===== config.mk =====
export PLATFORM = asap7
export DESIGN_NAME = serial_subtractor_flat
export DESIGN_NICKNAME = d
export VERILOG_FILES = /design/src/rtl/serial_subtractor_if.sv /design/src/rtl/serial_subtractor.sv /design/src/flat_wrapper.sv
export SDC_FILE = /design/constraint.sdc
export NUM_CORES = 1
export LEC_CHECK = 0
export BUFFER_PORTS_ARGS = -buffer_cell BUFx4_ASAP7_75t_R
export CORE_MARGIN = 1
export CORE_UTILIZATION = 51
export CORNER = TC
export CTS_CLUSTER_DIAMETER = 8
export CTS_CLUSTER_SIZE = 14
export DETAILED_ROUTE_END_ITERATION = 8
export PLACE_DENSITY = 0.75
export RECOVER_POWER = 50
export SLEW_MARGIN = 40
export SYNTH_ARGS = -nofsm -noshare
export SYNTH_HDL_FRONTEND = slang
export SYNTH_SLANG_ARGS = --single-unit

===== constraint.sdc =====
# times in ps, capacitances in fF
create_clock -name clk -period 250 [get_ports clk]
set_input_delay 25 -clock clk [delete_from_list [all_inputs] [get_ports clk]]
set_output_delay 25 -clock clk [all_outputs]
set_load 1 [all_outputs]

===== src/rtl/serial_subtractor_if.sv =====
// Handshake and result bundle for the bit-serial subtractor.
// The master drives the request; the slave (the subtractor) returns status and results.
interface serial_subtractor_if #(
    parameter int WIDTH = 8
);
    logic             start;
    logic [WIDTH-1:0] a;
    logic [WIDTH-1:0] b;
    logic             bin;
    logic             busy;
    logic             done;
    logic [WIDTH-1:0] diff;
    logic             bout;
    logic             ovf;
    logic             zero;

    modport master (
        output start, a, b, bin,
        input  busy, done, diff, bout, ovf, zero
    );

    modport slave (
        input  start, a, b, bin,
        output busy, done, diff, bout, ovf, zero
    );
endinterface


===== src/rtl/serial_subtractor.sv =====
// Bit-serial a - b - bin using one full-subtractor cell, LSB first, one bit per clock.
// state  | meaning
// IDLE   | waiting for start
// RUN    | one operand bit processed per edge
// DONE   | one-cycle result strobe; start here begins the next run
module serial_subtractor #(
    parameter int WIDTH = 8
) (
    input logic                clk,
    input logic                rst_n,
    serial_subtractor_if.slave bus
);
    localparam int CW = (WIDTH > 2) ? $clog2(WIDTH) : 1;

    typedef enum logic [1:0] {
        S_IDLE = 2'd0,
        S_RUN  = 2'd1,
        S_DONE = 2'd2
    } state_t;

    state_t           state_q, state_d;
    logic [WIDTH-1:0] a_q, a_d;
    logic [WIDTH-1:0] b_q, b_d;
    logic             br_q, br_d;
    logic [CW-1:0]    cnt_q, cnt_d;
    logic [WIDTH-1:0] res_q, res_d;
    logic [WIDTH-1:0] diff_q, diff_d;
    logic             bout_q, bout_d;
    logic             ovf_q, ovf_d;
    logic             zero_q, zero_d;

    logic             a_bit, b_bit, d_bit, br_nxt, last_bit;
    logic [WIDTH-1:0] res_nxt;

    always_ff @(posedge clk or negedge rst_n) begin
        if (!rst_n) begin
            state_q <= S_IDLE;
            a_q     <= '0;
            b_q     <= '0;
            br_q    <= 1'b0;
            cnt_q   <= '0;
            res_q   <= '0;
            diff_q  <= '0;
            bout_q  <= 1'b0;
            ovf_q   <= 1'b0;
            zero_q  <= 1'b0;
        end else begin
            state_q <= state_d;
            a_q     <= a_d;
            b_q     <= b_d;
            br_q    <= br_d;
            cnt_q   <= cnt_d;
            res_q   <= res_d;
            diff_q  <= diff_d;
            bout_q  <= bout_d;
            ovf_q   <= ovf_d;
            zero_q  <= zero_d;
        end
    end

    // Operands shift right, so bit 0 is always the bit under process and,
    // on the final edge, it is the original MSB needed for the overflow rule.
    always_comb begin
        a_bit    = a_q[0];
        b_bit    = b_q[0];
        d_bit    = a_bit ^ b_bit ^ br_q;
        br_nxt   = (~a_bit & b_bit) | (~(a_bit ^ b_bit) & br_q);
        res_nxt  = {d_bit, res_q[WIDTH-1:1]};
        last_bit = (cnt_q == CW'(WIDTH - 1));
    end

    always_comb begin
        state_d = state_q;
        a_d     = a_q;
        b_d     = b_q;
        br_d    = br_q;
        cnt_d   = cnt_q;
        res_d   = res_q;
        diff_d  = diff_q;
        bout_d  = bout_q;
        ovf_d   = ovf_q;
        zero_d  = zero_q;

        case (state_q)
            S_IDLE, S_DONE: begin
                if (bus.start) begin
                    a_d     = bus.a;
                    b_d     = bus.b;
                    br_d    = bus.bin;
                    cnt_d   = '0;
                    res_d   = '0;
                    state_d = S_RUN;
                end else if (state_q == S_DONE) begin
                    state_d = S_IDLE;
                end
            end
            S_RUN: begin
                a_d   = a_q >> 1;
                b_d   = b_q >> 1;
                br_d  = br_nxt;
                res_d = res_nxt;
                cnt_d = cnt_q + 1'b1;
                if (last_bit) begin
                    diff_d  = res_nxt;
                    bout_d  = br_nxt;
                    ovf_d   = (a_bit != b_bit) & (d_bit != a_bit);
                    zero_d  = (res_nxt == '0);
                    state_d = S_DONE;
                end
            end
            default: state_d = S_IDLE;
        endcase
    end

    assign bus.busy = (state_q == S_RUN);
    assign bus.done = (state_q == S_DONE);
    assign bus.diff = diff_q;
    assign bus.bout = bout_q;
    assign bus.ovf  = ovf_q;
    assign bus.zero = zero_q;
endmodule


===== src/flat_wrapper.sv =====
// flat-port wrapper written by rule: the top's interface ports become plain ports
module serial_subtractor_flat 
#(
    parameter int WIDTH = 8
)
  (clk, rst_n, bus_start, bus_a, bus_b, bus_bin, bus_busy, bus_done, bus_diff, bus_bout, bus_ovf, bus_zero);
  serial_subtractor_if #(.WIDTH(WIDTH)) bus_i ();
  input logic clk;
  input logic rst_n;
  input wire logic [$bits(bus_i.start)-1:0] bus_start;
  input wire logic [$bits(bus_i.a)-1:0] bus_a;
  input wire logic [$bits(bus_i.b)-1:0] bus_b;
  input wire logic [$bits(bus_i.bin)-1:0] bus_bin;
  output wire logic [$bits(bus_i.busy)-1:0] bus_busy;
  output wire logic [$bits(bus_i.done)-1:0] bus_done;
  output wire logic [$bits(bus_i.diff)-1:0] bus_diff;
  output wire logic [$bits(bus_i.bout)-1:0] bus_bout;
  output wire logic [$bits(bus_i.ovf)-1:0] bus_ovf;
  output wire logic [$bits(bus_i.zero)-1:0] bus_zero;
  assign bus_i.start = bus_start;
  assign bus_i.a = bus_a;
  assign bus_i.b = bus_b;
  assign bus_i.bin = bus_bin;
  assign bus_busy = bus_i.busy;
  assign bus_done = bus_i.done;
  assign bus_diff = bus_i.diff;
  assign bus_bout = bus_i.bout;
  assign bus_ovf = bus_i.ovf;
  assign bus_zero = bus_i.zero;
  serial_subtractor #(.WIDTH(WIDTH)) u_core (.clk(clk), .rst_n(rst_n), .bus(bus_i));
endmodule

Yosys cells after proc, flatten, opt, wreduce, memory -nomap -nowiden
Index checks and enable logic that the tools add are counted.
{ "op_classes": {"n_addsub": 1, "eq_ne": 8, "mux": 14, "order_cmp": 0, "bitwise_logic": 8, "div": 0, "multipliers": 0, "shifts": 0, "n_reduce_logical": 7} }
{ "op_table": {"columns": ["cell", "n"], "rows": [
  ["8-bit case mux with 2 select lines", 3],
  ["8-bit 2-to-1 mux", 3],
  ["8-bit zero test", 1],
  ["2-bit 2-to-1 mux", 3],
  ["3-bit case mux with 2 select lines", 1],
  ["2-bit AND reduction", 3],
  ["2-bit case mux with 2 select lines", 1],
  ["3-bit by 1-bit adder with 3-bit output (second input constant)", 1],
  ["1-bit AND", 3],
  ["3-bit equality test (second input constant)", 1],
  ["3-bit 2-to-1 mux", 1],
  ["3-bit inequality test (second input constant)", 1],
  ["2-bit by 1-bit equality test with 1-bit output (second input constant)", 1],
  ["2-bit equality test (second input constant)", 1],
  ["2-bit zero test", 1],
  ["1-bit inequality test", 2],
  ["2-bit by 1-bit inequality test with 1-bit output (second input constant)", 1],
  ["2-bit inequality test (second input constant)", 1],
  ["1-bit NOT", 2],
  ["1-bit case mux with 2 select lines", 1],
  ["2-bit nonzero test", 1],
  ["2-bit OR reduction", 1],
  ["1-bit bitwise XOR", 2],
  ["1-bit 2-to-1 mux", 1],
  ["1-bit OR", 1]
]} }
{ "word_totals": {"input_bits": 20, "elab_cells": 48, "memories": 0, "mem_bits_rw": 0, "reg_bits": 41, "latchBits": 0, "mem_bits_ro": 0, "out_inout_bits": 13} }

Longest topological paths before layout
Gate-level depths: netlist (run 1).
{ "logic_depth": {"depth_word": 5, "mapped_depth": 7, "mapped_depth_nobuf": 6} }

Least setup slack after synthesis (run 1)
OpenSTA, ideal clock, no wires.
{ "synth_timing": {"path_type": "register to register", "from": "register u_core.b_q[0]", "to": "register u_core.zero_q (netlist: u_core.bus.zero)", "path_buffers": 0, "arrival_time_ps": 225.3, "setup_slack_ps": 5.9, "required_time_ps": 231.2, "path_stages_with_launch": 7, "path_cell_list": "DFFASRHQNx1 > INVx1 > FAx1 > INVx1 > AND4x1 > AND3x1 > AO21x2"} }
{ "synth_via": {"elab_chain_len": 3} }
{ "synth_rtl": {"columns": ["item", "line_no", "rtl"], "rows": [
  ["start: declaration", "serial_subtractor.sv:23", "logic [WIDTH-1:0] b_q, b_d;"],
  ["start signal: assignment", "serial_subtractor.sv:39", "b_q <= '0;"],
  ["start signal: assignment", "serial_subtractor.sv:50", "b_q <= b_d;"],
  ["1-bit bitwise XOR (2 in a row)", "serial_subtractor.sv:66", "d_bit = a_bit ^ b_bit ^ br_q;"],
  ["net u_core.d_bit", "serial_subtractor.sv:32", "logic a_bit, b_bit, d_bit, br_nxt, last_bit;"],
  ["8-bit zero test", "serial_subtractor.sv:107", "zero_d = (res_nxt == '0);"],
  ["end signal: assignment", "serial_subtractor.sv:57", "zero_q <= zero_d;"],
  ["end: declaration", "serial_subtractor.sv:30", "logic zero_q, zero_d;"]
]} }
The timed path passes the listed nets, and every way through them passes these cells.
A chain may end at the register's enable or synchronous reset.

Final worst setup path (run 1)
Ends and elaborated chain as after synthesis.

==> results of run 1 <==
==> timing repair <==
item	in CTS	in global routing
setup buffers	4	3
hold buffers	6	1
hold endpoints to repair	42	1
endpoints found under the setup margin	2	3
resized for setup	5	1
pin swaps	1	1
==> area by class of cell <==
class / instances / area [sq um] / share of cell area (%)
Sequential cell: 40 / 15.2 / 43.1
Tie cell: 40 / 1.75 / 4.98
Multi-Input combinational cell: 83 / 8.63 / 24.6
Timing Repair Buffer: 61 / 5.85 / 16.6
Clock buffer: 8 / 0.685 / 1.95
Tap cell: 52 / 1.52 / 4.31
Inverter: 34 / 1.56 / 4.44
==> registers in the layout (all words and copies together), names as in the netlist <==
| name | flops |
|---|---|
| u_core.a_q | 8 |
| u_core.b_q | 8 |
| u_core.br_q | 1 |
| u_core.bus.bout | 1 |
| u_core.bus.diff | 8 |
| u_core.bus.ovf | 1 |
| u_core.bus.zero | 1 |
| u_core.cnt_q | 3 |
| u_core.res_q | 7 |
| u_core.state_q | 2 |
==> layer usage <==
metal  part of all wire, %  vias to the layer above
M4                     9.7                       29
M5                     5.7                        0
M7                       0                        -
M3                      48                      119
M6                       0                        0
M1                       -                      722
M2                      36                     1008
==> through the flow <==
stage	util, %	std cells	hold slack [ps]	TNS (ps)	setup WS (ps)
2_1_floorplan	-	207	3.84	0	5.90
3_3_place_gp	66.3	296	47.5	0	2.20
3_5_place_dp	66.3	296	48.0	-4.61	-4.61
4_1_cts	69.4	314	0.499	-5.66	-5.66
5_1_grt	70.3	318	4.90	-16.2	-16.2
6_report	70.3	318	9.51	-6.01	-6.01
==> layout by cell type, fill, tap and decap left out, types with 2 or more instances in the layout <==
master       synthesis  final
DFFASRHQNx1         40     40
TIEHIx1              1     40
BUFx4                0     31
INVx1               32     29
AO21x1              19     19
BUFx3                2     19
AO32x1              16     16
BUFx2                6     15
OA21x2              10     10
NAND2x1              9      9
OAI22x1              7      7
INVx2                2      5
AND3x1               4      4
AND2x2               3      3
NOR2x1               3      3
BUFx6f               2      3
OR3x1                2      2
AO21x2               2      2
OAI21x1              2      2
AND4x1               2      2
==> cells by family (layout without fill, tap and decap cells) <==
| kind of cell | Yosys count | in the layout | share of synthesized area, % |
|---|---|---|---|
| AOI/OAI and AO/OA | 58 | 58 | 23.9 |
| and+or+nand+nor | 24 | 24 | 8.22 |
| adders and majority gates | 1 | 1 | 0.777 |
| DFF | 40 | 40 | 57.7 |
| buffers and inverters | 44 | 103 | 9.22 |
| other | 1 | 40 | 0.167 |
==> Yosys cell counts, types with 3 or more instances <==
library cell	n	area (sq um)
BUFx2	6	0.437
NOR2x1	3	0.262
DFFASRHQNx1	40	15.2
AO21x1	19	1.66
OA21x2	10	1.02
AO32x1	16	1.87
AND3x1	4	0.350
AND2x2	3	0.262
NAND2x1	9	0.787
OAI22x1	7	1.02
INVx1	32	1.40
==> worst max-delay path, stage by stage, from the launching register on <==
cell and delay (ps):
DFFASRHQNx1 69, INVx2 15, FAx1 62, INVx1 20, AND4x1 32, AND3x1 25, AO21x2 16
==> power by group through the flow <==
stage	Clock, mW	Sequential [mW]	Combinational [mW]
2_1_floorplan	0	0.357	0.326
3_3_place_gp	0	0.360	0.438
3_5_place_dp	0	0.362	0.441
4_1_cts	0.100	0.354	0.468
5_1_grt	0.104	0.357	0.508
6_report	0.0992	0.353	0.485
==> final timing paths <==
path,endpoint,cells past startpoint
max in group asynchronous,u_core.cnt_q[2]$_DFFE_PN0P_,4
min in group asynchronous,u_core.state_q[1]$_DFFE_PN0P_,3
worst min-delay path,u_core.a_q[5]$_DFFE_PN0P_,3
worst min register to register,u_core.res_q[1]$_DFFE_PN0P_,1
worst max-delay path,u_core.bus.zero$_DFFE_PN0P_,6
worst max register to register,u_core.bus.zero$_DFFE_PN0P_,6
==> out/metrics.cfg, run 1 <==
[floorplan]
start_util_pct=52.5
ioPinCount=33
core_region_area_sq_um=50.0
dieArea_sq_um=84.2
die_h_um=9.18
row_count=26
fp.dieW_um=9.18

[synthesis]
seq_area_frac_synth_pct=57.7
synth_area_per_cell_sq_um=0.156
ys_ff_latch=40
synth_ff_type=DFFASRHQNx1
yosysUniqueCellTypes=23
yosys_warnings=1
syn_inst=168
mappedNetlistArea_sq_um=26.3
async_flop_share_pct=100

[detailed_routing]
route.antenna.remaining_nets=0
wl_per_cell_um=1.43
first_pass_iters=3
m2_length_um=165
dr_wl_m4_um=44
vias_per_cell=5.91
num_vias=1878
m3_length_um=219
drc=0
drtIter0Drc=80
wl_um=455

[power]
power.total_uw=938
power_frac_clock_pct=10.6
leakage_nw=23.7
switching_share_pct=35.0
p_per_area_nw_per_um2=26700
intPower_uw=609
p_sw_uw=328
seqPwrFrac_pct=37.7
p_comb_share_pct=51.7
vdd_drop_max_v=0.00525

[cells_and_area]
drive_gt1_share_pct=33.5
num-fill-cells=284
fin_nets=286
fin_area_sq_um=35.2
num_antenna_cells=0
syn2layout_area_growth_pct=33.9

[sta]
setup_violations=1
slew-limit-headroom_pct=51.9
period_share_pct=102
finClkSkew_ps=4.75
slew_violations=0
max_slew.worst_pin.slew_ps=154
rsz0062_at_grt=true
fin_crit_ps=256
finalHoldViolCount=0
max_freq_mhz=3910
setup_slack_ps=-6.01

[global_routing]
m4_usage_pct=2.30
grt_pass1_wl_um=759
overflow=0
grt_start_max_net_pins=37
grt_use_total_pct=6.97
grt_pass1_vias=1760
grtUsagem2_pct=15.5
grt_busiest_layer=M2
m3_usage_pct=13.0

[critical_path]
crit_path_start_kind=flop
cp_max_fo=2
r2r_start=u_core.b_q[0]$_DFFE_PN0P_
endpoint_kind=flop
crit_type=reg2reg
crit_start=u_core.b_q[0]$_DFFE_PN0P_
worstPathArrival_ps=292
required_ps=286
r2r_setup_slack_ps=-6

[job]
maxCapViolCount=0

[placed_design]
place.gp.congestion=0.539
post_dp_cell_area_sq_um=33.2
hpwl_um=320
port_buffers=32

[min_path]
hp-class=in2reg
min-delay-start=bus_a[5]

[clock_network]
cts.htree.levels=2
cts_buffers=5
cts.path.max_buffers=2
cts_tree=done
cts_root_buf=BUFx2
clk_pin_slew_ps=35
cts_num_sinks=40
clk_latency_ps=53

[outcome]
violations=negative setup slack
outcome=finished with violations

Note: power is estimated with default switching activity, not from simulation.
==> run 2, diff against run 1 <==
Settings changed: ABC_CLOCK_PERIOD_IN_PS set to 250, CELL_PAD_IN_SITES_DETAIL_PLACEMENT set to 1, CELL_PAD_IN_SITES_GLOBAL_PLACEMENT set to 1, CORE_UTILIZATION 51 to 41, PLACE_DENSITY 0.75 to 0.73.
==> run 2 against run 1 <==
Net effect:
- the flow still finishes with violations (negative setup slack)
- sequential cell count unchanged
- combinational power about the same
- die area up 19%
- critical path depth unchanged
- highest routed layer unchanged
- largest cell class unchanged
==> out/metrics.cfg, run 2 (synthesis results as in run 1) <==
[cells_and_area]
fin_nets=286  ; unchanged
drive_gt1_share_pct=33.6  ; was 33.5%
num-fill-cells=440  ; was 284
num_antenna_cells=0  ; unchanged
multi_input_area_sq_um=8.69  ; was 8.63 sq um
syn2layout_area_growth_pct=34.9  ; was 33.9%
final_cell_mix=DFFASRHQNx1, TIEHIx1, BUFx4  ; unchanged
fin_area_sq_um=35.4  ; was 35.2 sq um
instances_no_fill=323  ; was 318
ff_latch_area_sq_um=15.2  ; unchanged

[detailed_routing]
wl_per_cell_um=1.54  ; was 1.43 um
first_pass_iters=4  ; was 3
drc=0  ; unchanged
num_vias=1881  ; was 1,878
drtIter0Drc=42  ; was 80
wl_um=496  ; was 455 um
m3_length_um=240  ; was 219 um
route.antenna.remaining_nets=0  ; unchanged
dr_wl_m4_um=41  ; was 44 um
m2_length_um=188  ; was 165 um
vias_per_cell=5.82  ; was 5.91

[sta]
finalHoldViolCount=0  ; unchanged
fin_crit_ps=254  ; was 256 ps
fin_hold_ws_ps=10.2  ; was 9.51 ps
setup_violations=1  ; unchanged
max_slew.worst_pin.slew_ps=163  ; was 154 ps
max_freq_mhz=3940  ; was 3910 MHz
rsz0062_at_grt=true  ; unchanged
period_share_pct=101  ; was 102%
slew-limit-headroom_pct=49.0  ; was 51.9%
slew_violations=0  ; unchanged
tns_ps=-3.53  ; was -6.01 ps
finClkSkew_ps=4.74  ; was 4.75 ps
setup_slack_ps=-3.53  ; was -6.01 ps

[placed_design]
place.gp.congestion=0.506  ; was 0.539
dp.cells=302  ; was 296
port_buffers=32  ; unchanged
hpwl_um=361  ; was 320 um
post_dp_cell_area_sq_um=33.4  ; was 33.2 sq um

[critical_path]
cp_max_fo=2  ; unchanged
crit_path_start_kind=flop  ; unchanged
endpoint_kind=flop  ; unchanged
worstPathArrival_ps=291  ; was 292 ps
required_ps=287  ; was 286 ps
crit_type=reg2reg  ; unchanged

[clock_network]
cts.htree.levels=2  ; unchanged
cts_buffers=5  ; unchanged
cts.path.max_buffers=2  ; unchanged
cts_root_buf=BUFx2  ; unchanged
clk_latency_ps=53  ; about the same
clk_pin_slew_ps=34  ; was 35 ps
cts_num_sinks=40  ; unchanged
cts_tree=done  ; unchanged

[floorplan]
core_region_area_sq_um=62.2  ; was 50.0 sq um
die_h_um=10.0  ; was 9.18 um
fp.dieW_um=10.0  ; was 9.18 um
start_util_pct=42.2  ; was 52.5%
ioPinCount=33  ; unchanged
dieArea_sq_um=100  ; was 84.2 sq um
row_count=29  ; was 26

[global_routing]
overflow=0  ; unchanged
grt_pass1_vias=1801  ; was 1,760
grt_pass1_wl_um=806  ; was 759 um
grt_start_max_net_pins=38  ; was 37
grt_use_total_pct=6.36  ; was 6.97%

[power]
vdd_drop_max_v=0.00481  ; was 0.00525 V
leakage_nw=23.8  ; was 23.7 nW
p_per_area_nw_per_um2=26800  ; was 26,700 nW/um^2

[job]
maxCapViolCount=0  ; unchanged

[min_path]
hp-class=in2reg  ; unchanged

[outcome]
violations=negative setup slack  ; unchanged
outcome=finished with violations  ; unchanged

==> run 2: cell types whose count changed in the layout (fill, tap and decap cells not counted) <==
| cell | previous run | this run |
|---|---|---|
| BUFx8 | 1 | 2 |
| NAND2x2 | 0 | 1 |
| BUFx4f | 0 | 1 |
| BUFx2 | 15 | 14 |
| BUFx3 | 19 | 18 |
| BUFx4 | 31 | 30 |
| NAND2x1 | 9 | 8 |
==> run 2: worst paths after layout <==
kind	endpoint	start	depth (start not counted)	slack, ps
worst max-delay path	u_core.bus.zero$_DFFE_PN0P_	u_core.b_q[0]$_DFFE_PN0P_	6	-4
worst min-delay path	u_core.a_q[3]$_DFFE_PN0P_	bus_a[3]	3	10
worst max register to register	u_core.bus.zero$_DFFE_PN0P_	u_core.b_q[0]$_DFFE_PN0P_	6	-4
worst min register to register	u_core.res_q[1]$_DFFE_PN0P_	u_core.res_q[1]$_DFFE_PN0P_	1	65
max in group asynchronous	u_core.cnt_q[2]$_DFFE_PN0P_	rst_n	4	142
min in group asynchronous	u_core.bus.diff[3]$_DFFE_PN0P_	rst_n	3	27
==> run 2: metrics by stage <==
stage	worst slack (ps)	power [mW]	utilization [%]
floorplan	5.90	0.683	-
global placement	1.66	0.807	53.8
detailed placement	-2.79	0.812	53.8
CTS	-2.54	0.941	56.5
global route	-10.6	0.986	57.0
finish	-3.53	0.947	57.0
==> run 2: area by class of cell <==
| cell class | count | share of cell area, % |
|---|---|---|
| well taps | 58 | 4.78 |
| multi-input cells | 83 | 24.5 |
| inverters | 34 | 4.41 |
| clock buffers | 7 | 2.02 |
| tie cells | 40 | 4.94 |
| flip-flops and latches | 40 | 42.8 |
| repair buffers | 61 | 16.5 |
==> run 2: power breakdown <==
| part | total, mW | switching [mW] | leakage [nW] | internal (mW) |
|---|---|---|---|---|
| Combinational | 0.488 | 0.224 | 16.3 | 0.264 |
| Clock | 0.105 | 0.0576 | 0.819 | 0.0471 |
| Sequential | 0.355 | 0.0503 | 6.73 | 0.304 |
==> run 2: layer usage <==
layer  global-route usage [%]  vias up  part of all wire [%]
M7                          0        -                     0
M1                          -      721                     -
M5                       2.44        0                   5.0
M2                       14.3     1038                    38
M3                       12.2       93                    48
M6                          0        0                     0
M4                       2.22       29                   8.3
==> run 2: timing repair <==
action,4_1_cts,5_1_grt
pin swaps,2,1
endpoints found under the hold margin,42,1
setup endpoints to repair,2,2
gates resized for setup,7,0
gates cloned,0,0
hold buffers,6,1
setup buffers,4,3
==> run 2: critical path, cell delays in order, from the launching register on <==
cell and delay (ps):
DFFASRHQNx1 68, INVx2 15, FAx1 60, INVx1 21, AND4x1 32, AND3x1 25, AO21x2 16
==> run 3, diff against run 2 <==
Settings changed: BUFFER_PORTS_ARGS -buffer_cell BUFx4_ASAP7_75t_R to -buffer_cell BUFx2_ASAP7_75t_R.
==> run 3 against run 2 <==
Net effect:
- the flow still finishes with violations (negative setup slack)
- setup slack worse by 2.4 ps
- sequential cell count stayed put
- count of clock-buffer cells in the layout is 1 higher
- wire length is 3.2% higher
- total power hardly changed
- non-clock buffer count is 16 higher
- hold slack worse by 0.61 ps
- first-iteration DRC count is 43% higher
- fmax is 0.95% lower
- sequential power hardly changed
- clock power is 22% higher
- final cell count is 5.3% higher
- largest cell class unchanged
- largest power group unchanged
==> out/metrics.cfg, run 3 (synthesis results as in run 1) <==
[detailed_routing]
route.antenna.remaining_nets=0  ; unchanged
num_vias=1977  ; was 1,881
vias_per_cell=5.81  ; was 5.82
drtIter0Drc=60  ; was 42
m3_length_um=247  ; was 240 um
m2_length_um=207  ; was 188 um
dr.max_layer_used=M5  ; unchanged
drc=0  ; unchanged
first_pass_iters=2  ; was 4
wl_um=512  ; was 496 um
dr_wl_m4_um=38  ; was 41 um
wl_per_cell_um=1.51  ; was 1.54 um

[power]
leakage_nw=23.9  ; was 23.8 nW
power.total_uw=948  ; was 947 uW
vdd_drop_max_v=0.00508  ; was 0.00481 V
p_per_area_nw_per_um2=26300  ; was 26,800 nW/um^2

[placed_design]
dp.cells=301  ; was 302
place.gp.congestion=0.505  ; was 0.506
port_buffers=32  ; unchanged
pre_cts_slack_ps=-5.31  ; was -2.79 ps
hpwl_um=352  ; was 361 um

[critical_path]
endpoint_kind=flop  ; unchanged
crit_path_start_kind=flop  ; unchanged
required_ps=289  ; was 287 ps
crit_type=reg2reg  ; unchanged
worstPathArrival_ps=295  ; was 291 ps
cp_max_fo=2  ; unchanged

[clock_network]
cts.path.max_buffers=2  ; unchanged
cts_root_buf=BUFx2  ; unchanged
cts.htree.levels=2  ; unchanged
clk_pin_slew_ps=36  ; was 34 ps
cts_buffers=5  ; unchanged
clk_latency_ps=54  ; was 53 ps
cts_tree=done  ; unchanged
cts_num_sinks=40  ; unchanged

[outcome]
violations=negative setup slack  ; unchanged
outcome=finished with violations  ; unchanged

[sta]
setup_violations=1  ; unchanged
period_share_pct=102  ; was 101%
slew-limit-headroom_pct=74.7  ; was 49.0%
setup_slack_ps=-5.96  ; was -3.53 ps
slew_violations=0  ; unchanged
fin_crit_ps=256  ; was 254 ps
finalHoldViolCount=0  ; unchanged
rsz0062_at_grt=true  ; unchanged
finClkSkew_ps=4.99  ; was 4.74 ps
tns_ps=-5.96  ; was -3.53 ps
max_freq_mhz=3910  ; was 3940 MHz
max_slew.worst_pin.slew_ps=81.0  ; was 163 ps

[floorplan]
dieArea_sq_um=100  ; unchanged
row_count=29  ; unchanged
ioPinCount=33  ; unchanged
fp.dieW_um=10.0  ; unchanged
start_util_pct=42.2  ; unchanged
core_region_area_sq_um=62.2  ; unchanged
die_h_um=10.0  ; unchanged

[global_routing]
overflow=0  ; unchanged
grt_start_max_net_pins=41  ; was 38
grt_pass1_vias=1882  ; was 1,801
grt_use_total_pct=6.52  ; was 6.36%
grt_pass1_wl_um=838  ; was 806 um

[cells_and_area]
syn2layout_area_growth_pct=37.0  ; was 34.9%
num-fill-cells=454  ; was 440
fin_nets=302  ; was 286
num_antenna_cells=0  ; unchanged
drive_gt1_share_pct=37.9  ; was 33.6%
final_common_cell=BUFx2
final_cell_mix=BUFx2, DFFASRHQNx1, TIEHIx1  ; was DFFASRHQNx1, TIEHIx1, BUFx4
instances_no_fill=340  ; was 323

[job]
maxCapViolCount=0  ; unchanged

[min_path]
hp-class=in2async  ; was in2reg

## run 3: repair_timing
action                     CTS  global route
setup endpoints to repair    2             5
pin swaps                    1             1
hold buffers                 9            13
hold endpoints to repair     7            20
setup buffers                3             4
resized for setup            7             1
## run 3: cell type report
type                       count  area (sq um)  area share, %
clock buffer                   8         0.948           2.63
inverter                      34          1.59           4.42
multi-input combinational     83          8.69           24.1
sequential                    40          15.2           42.1
tap                           58          1.69           4.70
tie                           40          1.75           4.86
timing repair buffer          77          6.15           17.1
## run 3: power breakdown
part / switching, mW / total [mW] / internal, mW
logic: 0.225 / 0.465 / 0.240
registers: 0.0502 / 0.354 / 0.304
clock network: 0.0612 / 0.128 / 0.0671
## run 3: layer usage
metal  up-vias  track usage [%]
M3         103             12.4
M2        1089             14.6
M1         754                -
M6           0                0
M5           0             2.70
M7           -                0
M4          31             2.26
## run 3: worst paths after layout
path / startpoint / endpoint / slack [ps] / cells past startpoint
min in group clk: bus_start / u_core.a_q[7]$_DFFE_PN0P_ / 10 / 3
max: u_core.b_q[0]$_DFFE_PN0P_ / u_core.bus.zero$_DFFE_PN0P_ / -6 / 6
min reg2reg: u_core.res_q[1]$_DFFE_PN0P_ / u_core.res_q[1]$_DFFE_PN0P_ / 62 / 1
max in group asynchronous: rst_n / u_core.a_q[7]$_DFFE_PN0P_ / 158 / 5
min: rst_n / u_core.bus.diff[1]$_DFFE_PN0P_ / 10 / 4
max reg2reg: u_core.b_q[0]$_DFFE_PN0P_ / u_core.bus.zero$_DFFE_PN0P_ / -6 / 6
## run 3: worst max-delay path: stages (launching register included)
cell and delay, ps:
DFFASRHQNx1 69, INVx2 15, FAx1 61, INVx1 22
AND4x1 33, AND3x1 25, AO21x2 16
## run 3: metrics by stage
| stage | hold WS, ps | area, sq um | util [%] |
|---|---|---|---|
| 2_1_floorplan | 3.84 | 28.0 | - |
| 3_3_place_gp | 54.6 | 32.4 | 52.2 |
| 3_5_place_dp | 54.6 | 32.4 | 52.2 |
| 4_1_cts | 0.364 | 34.5 | 55.5 |
| 5_1_grt | 5.26 | 36.0 | 57.9 |
| 6_report | 9.64 | 36.0 | 57.9 |
